## config.mk

```make
export PLATFORM = ihp-sg13g2
export DESIGN_NAME = alu_issue_stage
export DESIGN_NICKNAME = d
export VERILOG_FILES = /design/src/rtl/alu_pkg.sv /design/src/rtl/imm_gen.sv /design/src/rtl/alu_issue_stage.sv
export SDC_FILE = /design/constraint.sdc
export NUM_CORES = 1
export LEC_CHECK = 0
export ABC_AREA = 1
export BUFFER_PORTS_ARGS = -buffer_cell sg13g2_buf_2
export CAP_MARGIN = 30
export CORE_ASPECT_RATIO = 2
export CORE_UTILIZATION = 50
export DETAILED_ROUTE_END_ITERATION = 10
export PLACE_DENSITY = 0.78
export SLEW_MARGIN = 25
export SYNTH_ARGS = -nofsm -noshare
export SYNTH_HDL_FRONTEND = slang
export SYNTH_SLANG_ARGS = --single-unit
```

## constraint.sdc

```tcl
create_clock -name clk -period 1.6 [get_ports clk]
set_clock_uncertainty 0.2 [all_clocks]
set_input_delay 0.16 -clock clk [delete_from_list [all_inputs] [get_ports clk]]
set_output_delay 0.16 -clock clk [all_outputs]
set_load 0.03 [all_outputs]
```

## src/rtl/alu_pkg.sv

```systemverilog
// Shared ALU select codes, RV32I opcodes and funct3 encodings used by the
// decode/issue path.
package alu_pkg;

    localparam logic [3:0] ALU_ADD  = 4'd0;
    localparam logic [3:0] ALU_SUB  = 4'd1;
    localparam logic [3:0] ALU_SLL  = 4'd2;
    localparam logic [3:0] ALU_SLT  = 4'd3;
    localparam logic [3:0] ALU_SLTU = 4'd4;
    localparam logic [3:0] ALU_XOR  = 4'd5;
    localparam logic [3:0] ALU_SRL  = 4'd6;
    localparam logic [3:0] ALU_SRA  = 4'd7;
    localparam logic [3:0] ALU_OR   = 4'd8;
    localparam logic [3:0] ALU_AND  = 4'd9;
    localparam logic [3:0] ALU_B    = 4'd10;
    localparam logic [3:0] ALU_MUL  = 4'd11;

    localparam logic [6:0] OPC_OP     = 7'b0110011;
    localparam logic [6:0] OPC_OP_IMM = 7'b0010011;
    localparam logic [6:0] OPC_LOAD   = 7'b0000011;
    localparam logic [6:0] OPC_STORE  = 7'b0100011;
    localparam logic [6:0] OPC_BRANCH = 7'b1100011;
    localparam logic [6:0] OPC_LUI    = 7'b0110111;
    localparam logic [6:0] OPC_AUIPC  = 7'b0010111;
    localparam logic [6:0] OPC_JAL    = 7'b1101111;
    localparam logic [6:0] OPC_JALR   = 7'b1100111;

    // OP / OP-IMM funct3
    localparam logic [2:0] F3_ADD  = 3'b000;
    localparam logic [2:0] F3_SLL  = 3'b001;
    localparam logic [2:0] F3_SLT  = 3'b010;
    localparam logic [2:0] F3_SLTU = 3'b011;
    localparam logic [2:0] F3_XOR  = 3'b100;
    localparam logic [2:0] F3_SR   = 3'b101;
    localparam logic [2:0] F3_OR   = 3'b110;
    localparam logic [2:0] F3_AND  = 3'b111;

    // BRANCH funct3
    localparam logic [2:0] F3_BEQ  = 3'b000;
    localparam logic [2:0] F3_BNE  = 3'b001;
    localparam logic [2:0] F3_BLT  = 3'b100;
    localparam logic [2:0] F3_BGE  = 3'b101;
    localparam logic [2:0] F3_BLTU = 3'b110;
    localparam logic [2:0] F3_BGEU = 3'b111;

    localparam logic [6:0] F7_BASE = 7'b0000000;
    localparam logic [6:0] F7_ALT  = 7'b0100000;
    localparam logic [6:0] F7_MUL  = 7'b0000001;

endpackage

```

## src/rtl/imm_gen.sv

```systemverilog
// Combinational I/S/U immediate generator, sign-extended to WIDTH (WIDTH >= 32).
module imm_gen #(
    parameter int WIDTH = 32
) (
    input  logic [31:7]      instr,
    output logic [WIDTH-1:0] imm_i,
    output logic [WIDTH-1:0] imm_s,
    output logic [WIDTH-1:0] imm_u
);

    always_comb begin
        imm_i = WIDTH'($signed(instr[31:20]));
        imm_s = WIDTH'($signed({instr[31:25], instr[11:7]}));
        imm_u = WIDTH'($signed({instr[31:12], 12'b0}));
    end

endmodule

```

## src/rtl/alu_issue_stage.sv

```systemverilog
// Registered decode-to-execute stage driving ALU select/operands and branch
// qualifiers. Optional RV32M MUL decode enabled by macro ALU_ISSUE_MUL_EN.
module alu_issue_stage
    import alu_pkg::*;
#(
    parameter int WIDTH   = 32,
    parameter int ALU_SEL = 4
) (
    input  logic               clk,
    input  logic               reset,
    input  logic               in_valid,
    input  logic [31:0]        instr,
    input  logic [WIDTH-1:0]   pc,
    input  logic [WIDTH-1:0]   rs1_data,
    input  logic [WIDTH-1:0]   rs2_data,
    input  logic               stall,
    input  logic               flush,
    output logic [ALU_SEL-1:0] alu_sel,
    output logic [WIDTH-1:0]   bus_a,
    output logic [WIDTH-1:0]   bus_b,
    output logic               out_valid,
    output logic               is_branch,
    output logic               branch_neg,
    output logic               illegal
);

    logic [WIDTH-1:0]   imm_i, imm_s, imm_u;
    logic [ALU_SEL-1:0] dec_sel;
    logic [WIDTH-1:0]   dec_a, dec_b;
    logic               dec_br, dec_neg, dec_ill;
    logic [6:0]         opcode, funct7;
    logic [2:0]         funct3;

    assign opcode = instr[6:0];
    assign funct3 = instr[14:12];
    assign funct7 = instr[31:25];

    imm_gen #(.WIDTH(WIDTH)) u_imm_gen (
        .instr (instr[31:7]),
        .imm_i (imm_i),
        .imm_s (imm_s),
        .imm_u (imm_u)
    );

    always_comb begin
        dec_sel = ALU_SEL'(ALU_ADD);
        dec_a   = '0;
        dec_b   = '0;
        dec_br  = 1'b0;
        dec_neg = 1'b0;
        dec_ill = 1'b0;
        case (opcode)
            OPC_OP: begin
                dec_a = rs1_data;
                dec_b = rs2_data;
                if (funct7 == F7_BASE) begin
                    case (funct3)
                        F3_ADD:  dec_sel = ALU_SEL'(ALU_ADD);
                        F3_SLL:  dec_sel = ALU_SEL'(ALU_SLL);
                        F3_SLT:  dec_sel = ALU_SEL'(ALU_SLT);
                        F3_SLTU: dec_sel = ALU_SEL'(ALU_SLTU);
                        F3_XOR:  dec_sel = ALU_SEL'(ALU_XOR);
                        F3_SR:   dec_sel = ALU_SEL'(ALU_SRL);
                        F3_OR:   dec_sel = ALU_SEL'(ALU_OR);
                        default: dec_sel = ALU_SEL'(ALU_AND);
                    endcase
                end else if (funct7 == F7_ALT && funct3 == F3_ADD) begin
                    dec_sel = ALU_SEL'(ALU_SUB);
                end else if (funct7 == F7_ALT && funct3 == F3_SR) begin
                    dec_sel = ALU_SEL'(ALU_SRA);
`ifdef ALU_ISSUE_MUL_EN
                end else if (funct7 == F7_MUL && funct3 == F3_ADD) begin
                    dec_sel = ALU_SEL'(ALU_MUL);
`endif
                end else begin
                    dec_ill = 1'b1;
                end
            end
            OPC_OP_IMM: begin
                dec_a = rs1_data;
                dec_b = imm_i;
                case (funct3)
                    F3_ADD:  dec_sel = ALU_SEL'(ALU_ADD);
                    F3_SLT:  dec_sel = ALU_SEL'(ALU_SLT);
                    F3_SLTU: dec_sel = ALU_SEL'(ALU_SLTU);
                    F3_XOR:  dec_sel = ALU_SEL'(ALU_XOR);
                    F3_OR:   dec_sel = ALU_SEL'(ALU_OR);
                    F3_AND:  dec_sel = ALU_SEL'(ALU_AND);
                    F3_SLL: begin
                        dec_b   = WIDTH'(instr[24:20]);
                        dec_sel = ALU_SEL'(ALU_SLL);
                        dec_ill = (funct7 != F7_BASE);
                    end
                    default: begin
                        dec_b = WIDTH'(instr[24:20]);
                        if (funct7 == F7_BASE)     dec_sel = ALU_SEL'(ALU_SRL);
                        else if (funct7 == F7_ALT) dec_sel = ALU_SEL'(ALU_SRA);
                        else                       dec_ill = 1'b1;
                    end
                endcase
            end
            OPC_LOAD: begin
                dec_a = rs1_data;
                dec_b = imm_i;
            end
            OPC_STORE: begin
                dec_a = rs1_data;
                dec_b = imm_s;
            end
            OPC_BRANCH: begin
                dec_a  = rs1_data;
                dec_b  = rs2_data;
                dec_br = 1'b1;
                case (funct3)
                    F3_BEQ:  begin dec_sel = ALU_SEL'(ALU_SUB);  dec_neg = 1'b1; end
                    F3_BNE:        dec_sel = ALU_SEL'(ALU_SUB);
                    F3_BLT:  begin dec_sel = ALU_SEL'(ALU_SLT);  dec_neg = 1'b1; end
                    F3_BGE:        dec_sel = ALU_SEL'(ALU_SLT);
                    F3_BLTU: begin dec_sel = ALU_SEL'(ALU_SLTU); dec_neg = 1'b1; end
                    F3_BGEU:       dec_sel = ALU_SEL'(ALU_SLTU);
                    default:       dec_ill = 1'b1;
                endcase
            end
            OPC_LUI: begin
                dec_sel = ALU_SEL'(ALU_B);
                dec_b   = imm_u;
            end
            OPC_AUIPC: begin
                dec_a = pc;
                dec_b = imm_u;
            end
            OPC_JAL, OPC_JALR: begin
                dec_a = pc;
                dec_b = WIDTH'(4);
            end
            default: dec_ill = 1'b1;
        endcase
        // Illegal encodings present a neutral ADD 0+0 so EX never acts on garbage.
        if (dec_ill) begin
            dec_sel = ALU_SEL'(ALU_ADD);
            dec_a   = '0;
            dec_b   = '0;
            dec_br  = 1'b0;
            dec_neg = 1'b0;
        end
    end

    always_ff @(posedge clk) begin
        if (reset) begin
            alu_sel    <= ALU_SEL'(ALU_ADD);
            bus_a      <= '0;
            bus_b      <= '0;
            out_valid  <= 1'b0;
            is_branch  <= 1'b0;
            branch_neg <= 1'b0;
            illegal    <= 1'b0;
        end else if (flush) begin
            out_valid  <= 1'b0;
            is_branch  <= 1'b0;
            branch_neg <= 1'b0;
            illegal    <= 1'b0;
        end else if (!stall) begin
            if (in_valid) begin
                alu_sel    <= dec_sel;
                bus_a      <= dec_a;
                bus_b      <= dec_b;
                out_valid  <= 1'b1;
                is_branch  <= dec_br;
                branch_neg <= dec_neg;
                illegal    <= dec_ill;
            end else begin
                out_valid  <= 1'b0;
            end
        end
    end

endmodule
```

==> results.md, run 1 <==
- Setup slack, reg-to-reg: 450 ps
- Maximum root-to-sink buffer count: 2
- Mux cell area share after synthesis: 0%
- Total GRT Usage: 15.2%
- Die Area: 26,900 µm²
- Post-layout nets: 1,145
- # diodes: 0
- First-pass GRT wire length: 43,400 µm
- Number of global-route vias before repair: 5,731
- Num CTS Buffers: 17
- H-tree depth: 4
- Tap cell count: 0
- Die height: 215 µm
- CP startpoint kind: input pin
- Slew Viols, Final: 0
- TritonCTS clock tree: done
- TritonRoute pass-1 iters: 5
- Antenna Nets Post-Route: 0
- Dpl cells: 888
- Vias per inst: 6.10
- Core box area: 15,900 µm²
- Tmin final: 1600 ps
- Wire per inst: 29.6 µm
- Worst setup EP type: flop
- Synth Instances: 569
- Setup-failing EPs final: 0
- Slew headroom: 90.8%
- Final Hold Fails: 1
- YS warnings: 1
- Total congestion overflow: 0
- Die width: 125 µm
- Clock latency on the worst-skew pair: 290 ps
- Fmax: 626 MHz
- Final std cells w/o fill: 1,018
- Reg clk slew, reported paths: 30 ps
- R2R Path End: is_branch
- Combinational family with the most area after synthesis: compound AO/OA/AOI/OAI gates
- Worst Path Arrival: 1570 ps
- Max-cap violations: 0
- Fin Hold WS: -1.45 ps
- Hold-critical path depth: 4
- Root Driver: buf_8
- Largest net degree at the start of global routing: 17
- Port bufs: 204
- IO Pins: 205
- Status: finished, violations left
- Worst Reg-to-Reg Cells: 4
- HPWL Detailed: 20,000 µm
- Initial DRC count: 684
- Cell Rows: 47
- Via count: 6,208
- Simple-gate share of the synthesized area: 23.5%
- Area grow syn2layout: 64.3%
- Violated checks: hold timing, fanout limit
- Crit-path max FO: 5
- Hold Startpoint: rs1_data[15]
- Pwr/cell area: 406 nW/µm²
- Area share of the largest cell type after synthesis: 43.6%
- Syn avg cell area: 14.2 µm²
- Post-route DRC: 0
- Number of synthesized register bits: 72
- VDD IR max: 8.46 mV
- XOR/XNOR Fraction of Synth Area: 0%
- Reg2Reg Launch Point: is_branch
- Share of cells above drive strength 1: 31.8%
- Synth unique cells: 25
- Data required, critical path: 1570 ps
- Placer's final routability congestion estimate: 0.587
- Max-fanout violation count: 1
- LEAKAGE: 0.295 µW
- Sequential element share of the synthesized area: 43.6%
- Leading area contributor after synthesis: dfrbpq_1
- Post-synthesis compound-gate area fraction: 24.1%
- Period Utilization, post-route: 99.8%
- Worst-Margin Slew: 231 ps
- Post-Route WL: 30,200 µm
- CP Class: in2reg
- Leading post-synthesis cells by cell area: dfrbpq_1, o21ai_1, a21oi_1
- WHS Endpoint: bus_a[15]
- Sink Count: 72
- Synth Cell Area: 8100 µm²
- Initial Utilization: 51.1%
- Initial antenna violation count: 0
- Hold Path Class: in2reg
## cell usage after synthesis
master,instances
buf_8,7
o21ai_1,80
nand2b_1,19
inv_1,26
nand4_1,1
a21oi_2,12
nor2b_2,1
buf_1,27
tiehi,1
nand3_1,32
nor2_1,24
nand2_2,14
inv_2,4
nor3_1,4
nor2_2,9
buf_4,2
inv_4,1
nor2b_1,4
nand2b_2,18
buf_16,1
nand2_1,91
a21oi_1,75
dfrbpq_1,72
a22oi_1,34
buf_2,10
## final cells by class
type                       count  area, µm²
tie                           72        523
inverter                      31        187
fill                         595       2550
clock buffer                  17        749
timing repair buffer         400       4390
sequential                    72       3530
multi-input combinational    418       3880
clock inverter                 8       43.5
## cell usage in the layout (no fill, tap or decap), types with 16 or more instances in the layout
cell type,instances
dlygate4sd3_1,90
buf_2,221
nand2b_2,18
tiehi,72
a21oi_1,72
o21ai_1,80
dfrbpq_1,72
nand3_1,32
inv_1,33
buf_1,65
buf_16,16
nand2b_1,19
a22oi_1,34
nor2_1,24
nand2_1,90
## stage by stage
stage / util, % / TNS (ps) / setup slack (ps) / total power [µW] / cell area (µm²)
3_3_place_gp: 68.1 / 0 / 28.5 / 3060 / 10800
3_5_place_dp: 68.3 / -2520 / -274 / 3080 / 10800
6_report: 83.9 / 0 / 3.41 / 5400 / 13300
5_1_grt: 83.9 / -158 / -52.7 / 5520 / 13300
4_1_cts: 83.2 / 0 / 16.7 / 5350 / 13200
2_1_floorplan: - / 0 / 307 / 2830 / 8610
## critical path: stages
cell	delay (ps)
buf_2	90
inv_2	50
nand2_2	70
nor2_2	80
nand2_2	60
o21ai_1	200
buf_8	140
buf_2	90
a22oi_1	50
dlygate4sd3_1	400
nand2b_2	120
a21oi_2	70
## worst max path at each step
| stage | startpoint | end | slack, ps | cells after the start |
|---|---|---|---|---|
| 6_report | instr[6] | bus_a[16] | 3 | 12 |
| 3_5_place_dp | instr[28] | bus_a[13] | -270 | 13 |
| 2_1_floorplan | instr[13] | bus_a[15] | 310 | 14 |
| 3_3_place_gp | instr[28] | bus_a[26] | 30 | 12 |
| 5_1_grt | instr[13] | bus_b[15] | -50 | 13 |
| 4_1_cts | instr[6] | bus_a[0] | 20 | 12 |
## power breakdown
part | internal [µW] | switching [µW]
sequential | 2530 | 30.1
clock | 1510 | 659
combinational | 324 | 346
total | 4370 | 1030
## metal layers
layer | GRT usage [%] | vias to the layer above | part of all wire, % | routed length, µm
Metal5 | 0 | - | 0.15 | 44
Metal4 | 3.55 | 4 | 13 | 3980
Metal3 | 17.6 | 495 | 34 | 10300
Metal2 | 43.9 | 2897 | 52 | 15800
Metal1 | - | 2812 | - | -
## state kept, by name, indices dropped and copies added, names as in the netlist
name	flops
bus_a	32
is_branch	1
alu_sel	4
illegal	1
out_valid	1
branch_neg	1
bus_b	32
## what timing repair did
item                                   in CTS  in global routing
endpoints found under the hold margin      61                  0
resized for setup                           0                 26
setup endpoints to repair                   0                 34
setup buffers                               0                 12
hold buffers                               96                  0
## kinds of logic after synthesis
logic type	after synthesis
buffers and inverters	78
AOI/OAI and AO/OA	201
other	1
and+or+nand+nor	217
DFF	72
Note: power is estimated with default switching activity, not from simulation.
==> run 2, diff against run 1 <==
--- a/config.mk
+++ b/config.mk
@@ -5,13 +5,12 @@
 export SDC_FILE = /design/constraint.sdc
 export NUM_CORES = 1
 export LEC_CHECK = 0
-export ABC_AREA = 1
 export BUFFER_PORTS_ARGS = -buffer_cell sg13g2_buf_2
 export CAP_MARGIN = 30
 export CORE_ASPECT_RATIO = 2
-export CORE_UTILIZATION = 50
+export CORE_UTILIZATION = 48
 export DETAILED_ROUTE_END_ITERATION = 10
-export PLACE_DENSITY = 0.78
+export PLACE_DENSITY = 0.79
 export SLEW_MARGIN = 25
 export SYNTH_ARGS = -nofsm -noshare
 export SYNTH_HDL_FRONTEND = slang
==> run 2 against run 1 <==
Compared with the run above:
- clock-buffer cell count stayed put
- worst hold slack better by 13 ps
- the flow finishes with violations (fanout limit, setup timing)
- core utilization is 6.3 points higher
- sequential cell count stayed put
- area after synthesis is 18% lower
- largest cell class unchanged
- routed wire length is 7.0% higher
==> results.md, run 2 <==
- Biggest regs: bus_a x32, bus_b x32, alu_sel x4
- Total congestion overflow: 0 (unchanged)
- Synth unique cells: 32 (+28%)
- YS warnings: 1 (unchanged)
- Max-fanout violation count: 1 (unchanged)
- Leading post-synthesis cells by cell area: dfrbpq_1, o21ai_1, a22oi_1
- Initial Utilization: 49.5% (-1.6 points)
- Commonest cells post-synth: dfrbpq_1, o21ai_1, nand2_1, a22oi_1, a221oi_1
- Area share of the largest cell type after synthesis: 52.9% (+9.3 points)
- Max-cap violations: 0 (unchanged)
- Slowest CP cell: or3_1
- Setup ws final: -49.9 ps (-53.3 ps)
- Die Area: 23,900 µm² (-11%)
- Commonest cells after routing, fill and taps aside: buf_2, dlygate4sd3_1, dfrbpq_1, tiehi, o21ai_1
- Switching power: 943 µW (-8.9%)
- Share of cells above drive strength 1: 30.1% (-1.7 points)
- Sequential element share of the synthesized area: 52.9% (+9.3 points)
- CP dominant cell by count: buf_2
- HPWL Detailed: 16,800 µm (-16%)
- Area grow syn2layout: 82.3%
- Violated checks: fanout limit, setup timing
- Placer's final routability congestion estimate: 0.545 (-7.1%)
- TritonRoute pass-1 iters: 5 (unchanged)
- Leading area contributor after synthesis: dfrbpq_1
- Setup-failing EPs final: 2 (+2)
- Slew headroom: 86.8% (-4.0 points)
- Core box area: 13,500 µm² (-15%)
- Synth Cell Area: 6680 µm² (-18%)
- Wire per inst: 37.7 µm (+27%)
- H-tree depth: 4 (unchanged)
- Number of synthesized register bits: 72 (unchanged)
- Fin util: 90.2% (+6.3 points)
- Syn avg cell area: 16.7 µm² (+17%)
- Synth Instances: 400 (-30%)
- Total GRT Usage: 17.3% (+2.1 points)
- Post-layout nets: 983 (-14%)
- Final Hold Fails: 0 (-1)
- Top_reg_cell synth: dfrbpq_1
- Cell Rows: 43 (-8.5%)
- Worst setup EP type: flop
- Die height: 202 µm (-6.1%)
- First-pass GRT wire length: 44,100 µm (+1.6%)
- Leading cell type in the layout, fill and taps excluded: buf_2
- Crit-path max FO: 7 (+2)
- Crit path cell chain: buf_2, nand3b_1, buf_2, or3_1, o21ai_1, buf_8, buf_1, buf_1, buf_2, a22oi_1, o21ai_1
- LEAKAGE: 0.239 µW (-19%)
- Tmin final: 1650 ps (+53.3 ps)
- Pwr Total: 5180 µW (-4.1%)
- RSZ-0062 raised after global routing: true
- Sw frac: 18.2% (-0.97 points)
- Internal power of the cells: 4240 µW (-2.9%)
- Via count: 5,836 (-6.0%)
- # diodes: 0 (unchanged)
- Antenna Nets Post-Route: 0 (unchanged)
- Status: finished, violations left
- CP max stage delay: 180 ps (-220 ps)
- Root Driver: buf_8
- Num CTS Buffers: 17 (unchanged)
- Tap cell count: 0 (unchanged)
- Worst-Margin Slew: 331 ps (+100 ps)
- CP startpoint kind: input pin
- Post-Route WL: 32,300 µm (+7.0%)
- Slew Viols, Final: 0 (unchanged)
- TritonCTS clock tree: done
- Port bufs: 204 (unchanged)
- Seq pwr share: 47.2% (-0.2 points)
- Initial DRC count: 732 (+7.0%)
- Sink Count: 72 (unchanged)
- Maximum root-to-sink buffer count: 2 (unchanged)
- IO Pins: 205 (unchanged)
- VDD IR max: 6.19 mV (-27%)
- CP Class: in2reg
- Die width: 118 µm (-5.3%)
- Hold Path Class: in2reg
- Period Utilization, post-route: 103% (+3.3 points)
- Fmax: 606 MHz (-3.2%)
- Comb pwr share: 9.7% (-2.7 points)
- Pre-CTS WS: -88.9 ps (+185 ps)
- Worst Path Arrival: 1580 ps (about the same)
- Post-route DRC: 0 (unchanged)
- Largest net degree at the start of global routing: 17 (unchanged)
- Clk network pwr share: 43.1% (+3.0 points)
- Most common cell in the netlist: dfrbpq_1
- Number of global-route vias before repair: 5,440 (-5.1%)
- Reg clk slew, reported paths: 30 ps (about the same)
- Pwr/cell area: 426 nW/µm² (+4.9%)
- Initial antenna violation count: 0 (unchanged)
- Vias per inst: 6.82 (+12%)
- Data required, critical path: 1530 ps (-40 ps)
- Clock latency on the worst-skew pair: 290 ps (about the same)
[run 2: layer usage]
| layer | vias up | wire length [µm] | global-route usage [%] |
|---|---|---|---|
| Metal5 | - | 97 | 0 |
| Metal4 | 17 | 5870 | 5.46 |
| Metal3 | 691 | 12000 | 22.3 |
| Metal2 | 2767 | 14400 | 44.5 |
| Metal1 | 2361 | - | - |
[run 2: area by class of cell]
class | instances | area (µm²)
Sequential cell | 72 | 3530
Clock inverter | 8 | 43.5
Tie cell | 72 | 523
Multi-Input combinational cell | 281 | 2740
Fill cell | 308 | 1330
Clock buffer | 17 | 749
Inverter | 13 | 70.8
Timing Repair Buffer | 393 | 4520
[run 2: worst paths after layout]
check                   from  slack [ps]  cells after the start         end
setup / recovery    instr[6]         -50                     11    bus_a[0]
hold / removal         stall          10                      4     illegal
setup reg to reg  alu_sel[3]         520                      3  alu_sel[3]
hold reg to reg    bus_b[23]          90                      2   bus_b[23]
[run 2: cell families (layout without fill, tap and decap cells)]
family | count (synthesis) | in the layout | synth area share (%)
xor+xnor | 2 | 2 | 0.435
flops | 72 | 72 | 52.9
buf+inv | 46 | 431 | 6.28
simple gates | 121 | 121 | 15.2
compound gates | 157 | 157 | 24.9
other cells | 1 | 72 | 0.109
mux | 1 | 1 | 0.272
[run 2: power groups by stage]
| stage | clock network (µW) | logic (µW) | registers [µW] |
|---|---|---|---|
| after floorplan | 0 | 95.1 | 2470 |
| after global placement | 0 | 259 | 2470 |
| after detailed placement | 0 | 265 | 2470 |
| after CTS | 2170 | 442 | 2450 |
| after global routing | 2290 | 524 | 2440 |
| final | 2230 | 504 | 2450 |
[run 2: what timing repair did]
item,in CTS,in global routing
endpoints found under the hold margin,71,4
hold buffers,124,4
gates resized for setup,0,10
setup buffers,0,6
endpoints found under the setup margin,0,31
[run 2: metrics by stage]
stage	cell area, µm²	setup TNS (ps)	hold WS [ps]	instances
after floorplan	7190	0	15.8	471
after global placement	9300	0	71.5	702
after detailed placement	9300	-741	77.9	702
after CTS	12100	0	6.01	851
final	12200	-79.5	11.9	856
after global routing	12200	-380	13.9	856
[run 2: critical path, delay by kind of cell]
kind                   cells  cell delay, ps
AO/OA/AOI/OAI              3             470
buffers and inverters      6             630
AND/OR/NAND/NOR            2             320
==> run 3, diff against run 2 <==
--- a/config.mk
+++ b/config.mk
@@ -9,6 +9,7 @@
 export CAP_MARGIN = 30
 export CORE_ASPECT_RATIO = 2
 export CORE_UTILIZATION = 48
+export CTS_CLUSTER_DIAMETER = 200
 export DETAILED_ROUTE_END_ITERATION = 10
 export PLACE_DENSITY = 0.79
 export SLEW_MARGIN = 25
==> constraint.sdc (replaced) <==
create_clock -name clk -period 1.6 [get_ports clk]
set_clock_uncertainty 0.2 [all_clocks]
set_input_delay 0.32 -clock clk [delete_from_list [all_inputs] [get_ports clk]]
set_output_delay 0.32 -clock clk [all_outputs]
set_load 0.03 [all_outputs]
==> run 3 against run 2 <==
Compared with the run above:
- combinational power shrank 40%
- die area unchanged
- critical endpoint is now bus_a[1]
- first-iteration DRC count shrank 62%
- sequential cell count stayed put
- worst hold slack gained 25 ps
- the run ends with fanout limit unresolved
- total power is 5.5% lower
- largest power group unchanged
- final cell count decreased by 11%
==> results.md, run 3 (synthesized netlist as in run 2, its figures left out) <==
- Wire per inst: 28.0 µm (-26%)
- Hold Path Class: in2reg
- Metal2 Wirelength: 12,000 µm (-17%)
- Biggest regs: bus_a x32, bus_b x32, alu_sel x4
- Seq pwr share: 49.9% (+2.7 points)
- Cell Rows: 43 (unchanged)
- Num CTS Buffers: 17 (unchanged)
- CTS resizes: 0 (unchanged)
- Largest net degree at the start of global routing: 17 (unchanged)
- LEAKAGE: 0.273 µW (+14%)
- First-pass GRT wire length: 31,700 µm (-28%)
- Post-route DRC: 0 (unchanged)
- Crit-path max FO: 8 (+1)
- Die height: 202 µm (unchanged)
- H-tree depth: 4 (unchanged)
- Clk network pwr share: 43.9% (+0.8 points)
- Placer's final routability congestion estimate: 0.563 (+3.2%)
- Hold Startpoint: pc[2]
- Share of cells above drive strength 1: 33.5% (+3.4 points)
- Final Hold Fails: 0 (unchanged)
- RSZ-0062 raised after global routing: false
- Die Area: 23,900 µm² (unchanged)
- Max-cap violations: 0 (unchanged)
- Maximum root-to-sink buffer count: 2 (unchanged)
- Die width: 118 µm (unchanged)
- Violated checks: fanout limit
- Port bufs: 204 (unchanged)
- Clock latency on the worst-skew pair: 290 ps (about the same)
- TritonRoute pass-1 iters: 4 (-1)
- Total congestion overflow: 0 (unchanged)
- Sw frac: 16.4% (-1.8 points)
- Setup slack, reg-to-reg: 850 ps (+330 ps)
- Tmin final: 1520 ps (-131 ps)
- Comb pwr share: 6.1% (-3.6 points)
- Initial DRC count: 281 (-62%)
- Initial Utilization: 49.5% (unchanged)
- Worst setup EP type: flop
- Initial antenna violation count: 0 (unchanged)
- Number of global-route vias before repair: 4,347 (-20%)
- Root Driver: buf_8
- Post-CTS Repair Setup Buffers: 0 (unchanged)
- Total GRT Usage: 12.2% (-5.1 points)
- Area grow syn2layout: 57.8%
- Sink Count: 72 (unchanged)
- Fin util: 78.0% (-12 points)
- CP startpoint kind: input pin
- Data required, critical path: 1550 ps (+20 ps)
- Fin Hold WS: 37.2 ps (+25.3 ps)
- Post-layout nets: 891 (-9.4%)
- Worst Path Arrival: 1470 ps (-110 ps)
- Commonest cells after routing, fill and taps aside: buf_2, dfrbpq_1, tiehi
- IO Pins: 205 (unchanged)
- Reg2Reg Launch Point: alu_sel[3]
- Vias per inst: 5.75 (-16%)
- Worst-Margin Slew: 325 ps (-5.75 ps)
- TritonCTS clock tree: done
- Pwr Total: 4900 µW (-5.5%)
- Leading cell type in the layout, fill and taps excluded: buf_2
- Core box area: 13,500 µm² (unchanged)
- Slew Viols, Final: 0 (unchanged)
- Fmax: 658 MHz (+8.6%)
- Max-fanout violation count: 1 (unchanged)
- Worst setup path start: reset
- Via count: 4,396 (-25%)
- VDD IR max: 8.74 mV (+41%)
- Routed length on Metal4: 970 µm (-83%)
- Post-Route WL: 21,400 µm (-34%)
- Period Utilization, post-route: 94.9% (-8.2 points)
- CP Class: in2reg
- # diodes: 0 (unchanged)
- Setup-failing EPs final: 0 (-2)
- Pwr/cell area: 465 nW/µm² (+9.2%)
- Antenna Nets Post-Route: 0 (unchanged)
- Slew headroom: 87.0% (+0.23 points)
- Tap cell count: 0 (unchanged)
- Metal3 WL: 8460 µm (-29%)
- Status: finished, violations left
- Switching power: 801 µW (-15%)
- Reg clk slew, reported paths: 30 ps (about the same)
- HPWL Detailed: 17,100 µm (+2.0%)
- Internal power of the cells: 4100 µW (-3.4%)
run 3: cell types whose count changed in the layout (fill, tap and decap cells not counted), sizes merged:
cell,previous run,this run
buf,286,317
dlygate4sd2,1,0
dlygate4sd3,123,1
run 3: power groups by stage:
stage / Clock, µW / Sequential, µW / Combinational [µW]
after floorplan: 0 / 2470 / 95.1
after global routing: 2240 / 2440 / 325
final: 2150 / 2450 / 301
after detailed placement: 0 / 2470 / 285
after CTS: 2170 / 2450 / 291
after global placement: 0 / 2470 / 279
run 3: layout make-up:
class / count / area [µm²]
clock buffer: 17 / 749
inverter: 13 / 70.8
multi-input combinational: 281 / 2720
clock inverter: 8 / 43.5
fill: 586 / 2960
sequential: 72 / 3530
tie: 72 / 523
timing repair buffer: 301 / 2900
run 3: routing by layer:
layer | GRT usage [%] | vias up | part of all wire, %
Metal5 | 0 | - | 0
Metal2 | 33.6 | 2032 | 56
Metal3 | 16.5 | 177 | 40
Metal4 | 0.422 | 0 | 4.5
Metal1 | - | 2187 | -
run 3: repair_timing:
action,4_1_cts,5_1_grt
hold buffers,1,0
endpoints found under the hold margin,2,0
endpoints found under the setup margin,0,1
run 3: final timing paths:
kind / end / cells past startpoint
max: bus_a[1] / 7
min: bus_a[2] / 3
max reg2reg: alu_sel[3] / 2
min reg2reg: bus_a[29] / 2
run 3: critical path: stages:
cell and delay [ps]:
dlygate4sd3_1 360, buf_2 110, nand2b_1 110, or4_1 230, buf_8 120, buf_2 100, o21ai_1 110
run 3: through the flow:
stage / instance area (µm²) / setup slack [ps] / setup TNS [ps] / std cells
6_report: 10500 / 81.1 / 0 / 764
5_1_grt: 10500 / 27.3 / 0 / 764
4_1_cts: 10500 / 68.2 / 0 / 764
3_5_place_dp: 9720 / -141 / -6750 / 738
3_3_place_gp: 9720 / -84.2 / -3760 / 738
2_1_floorplan: 7190 / 30.2 / 0 / 471
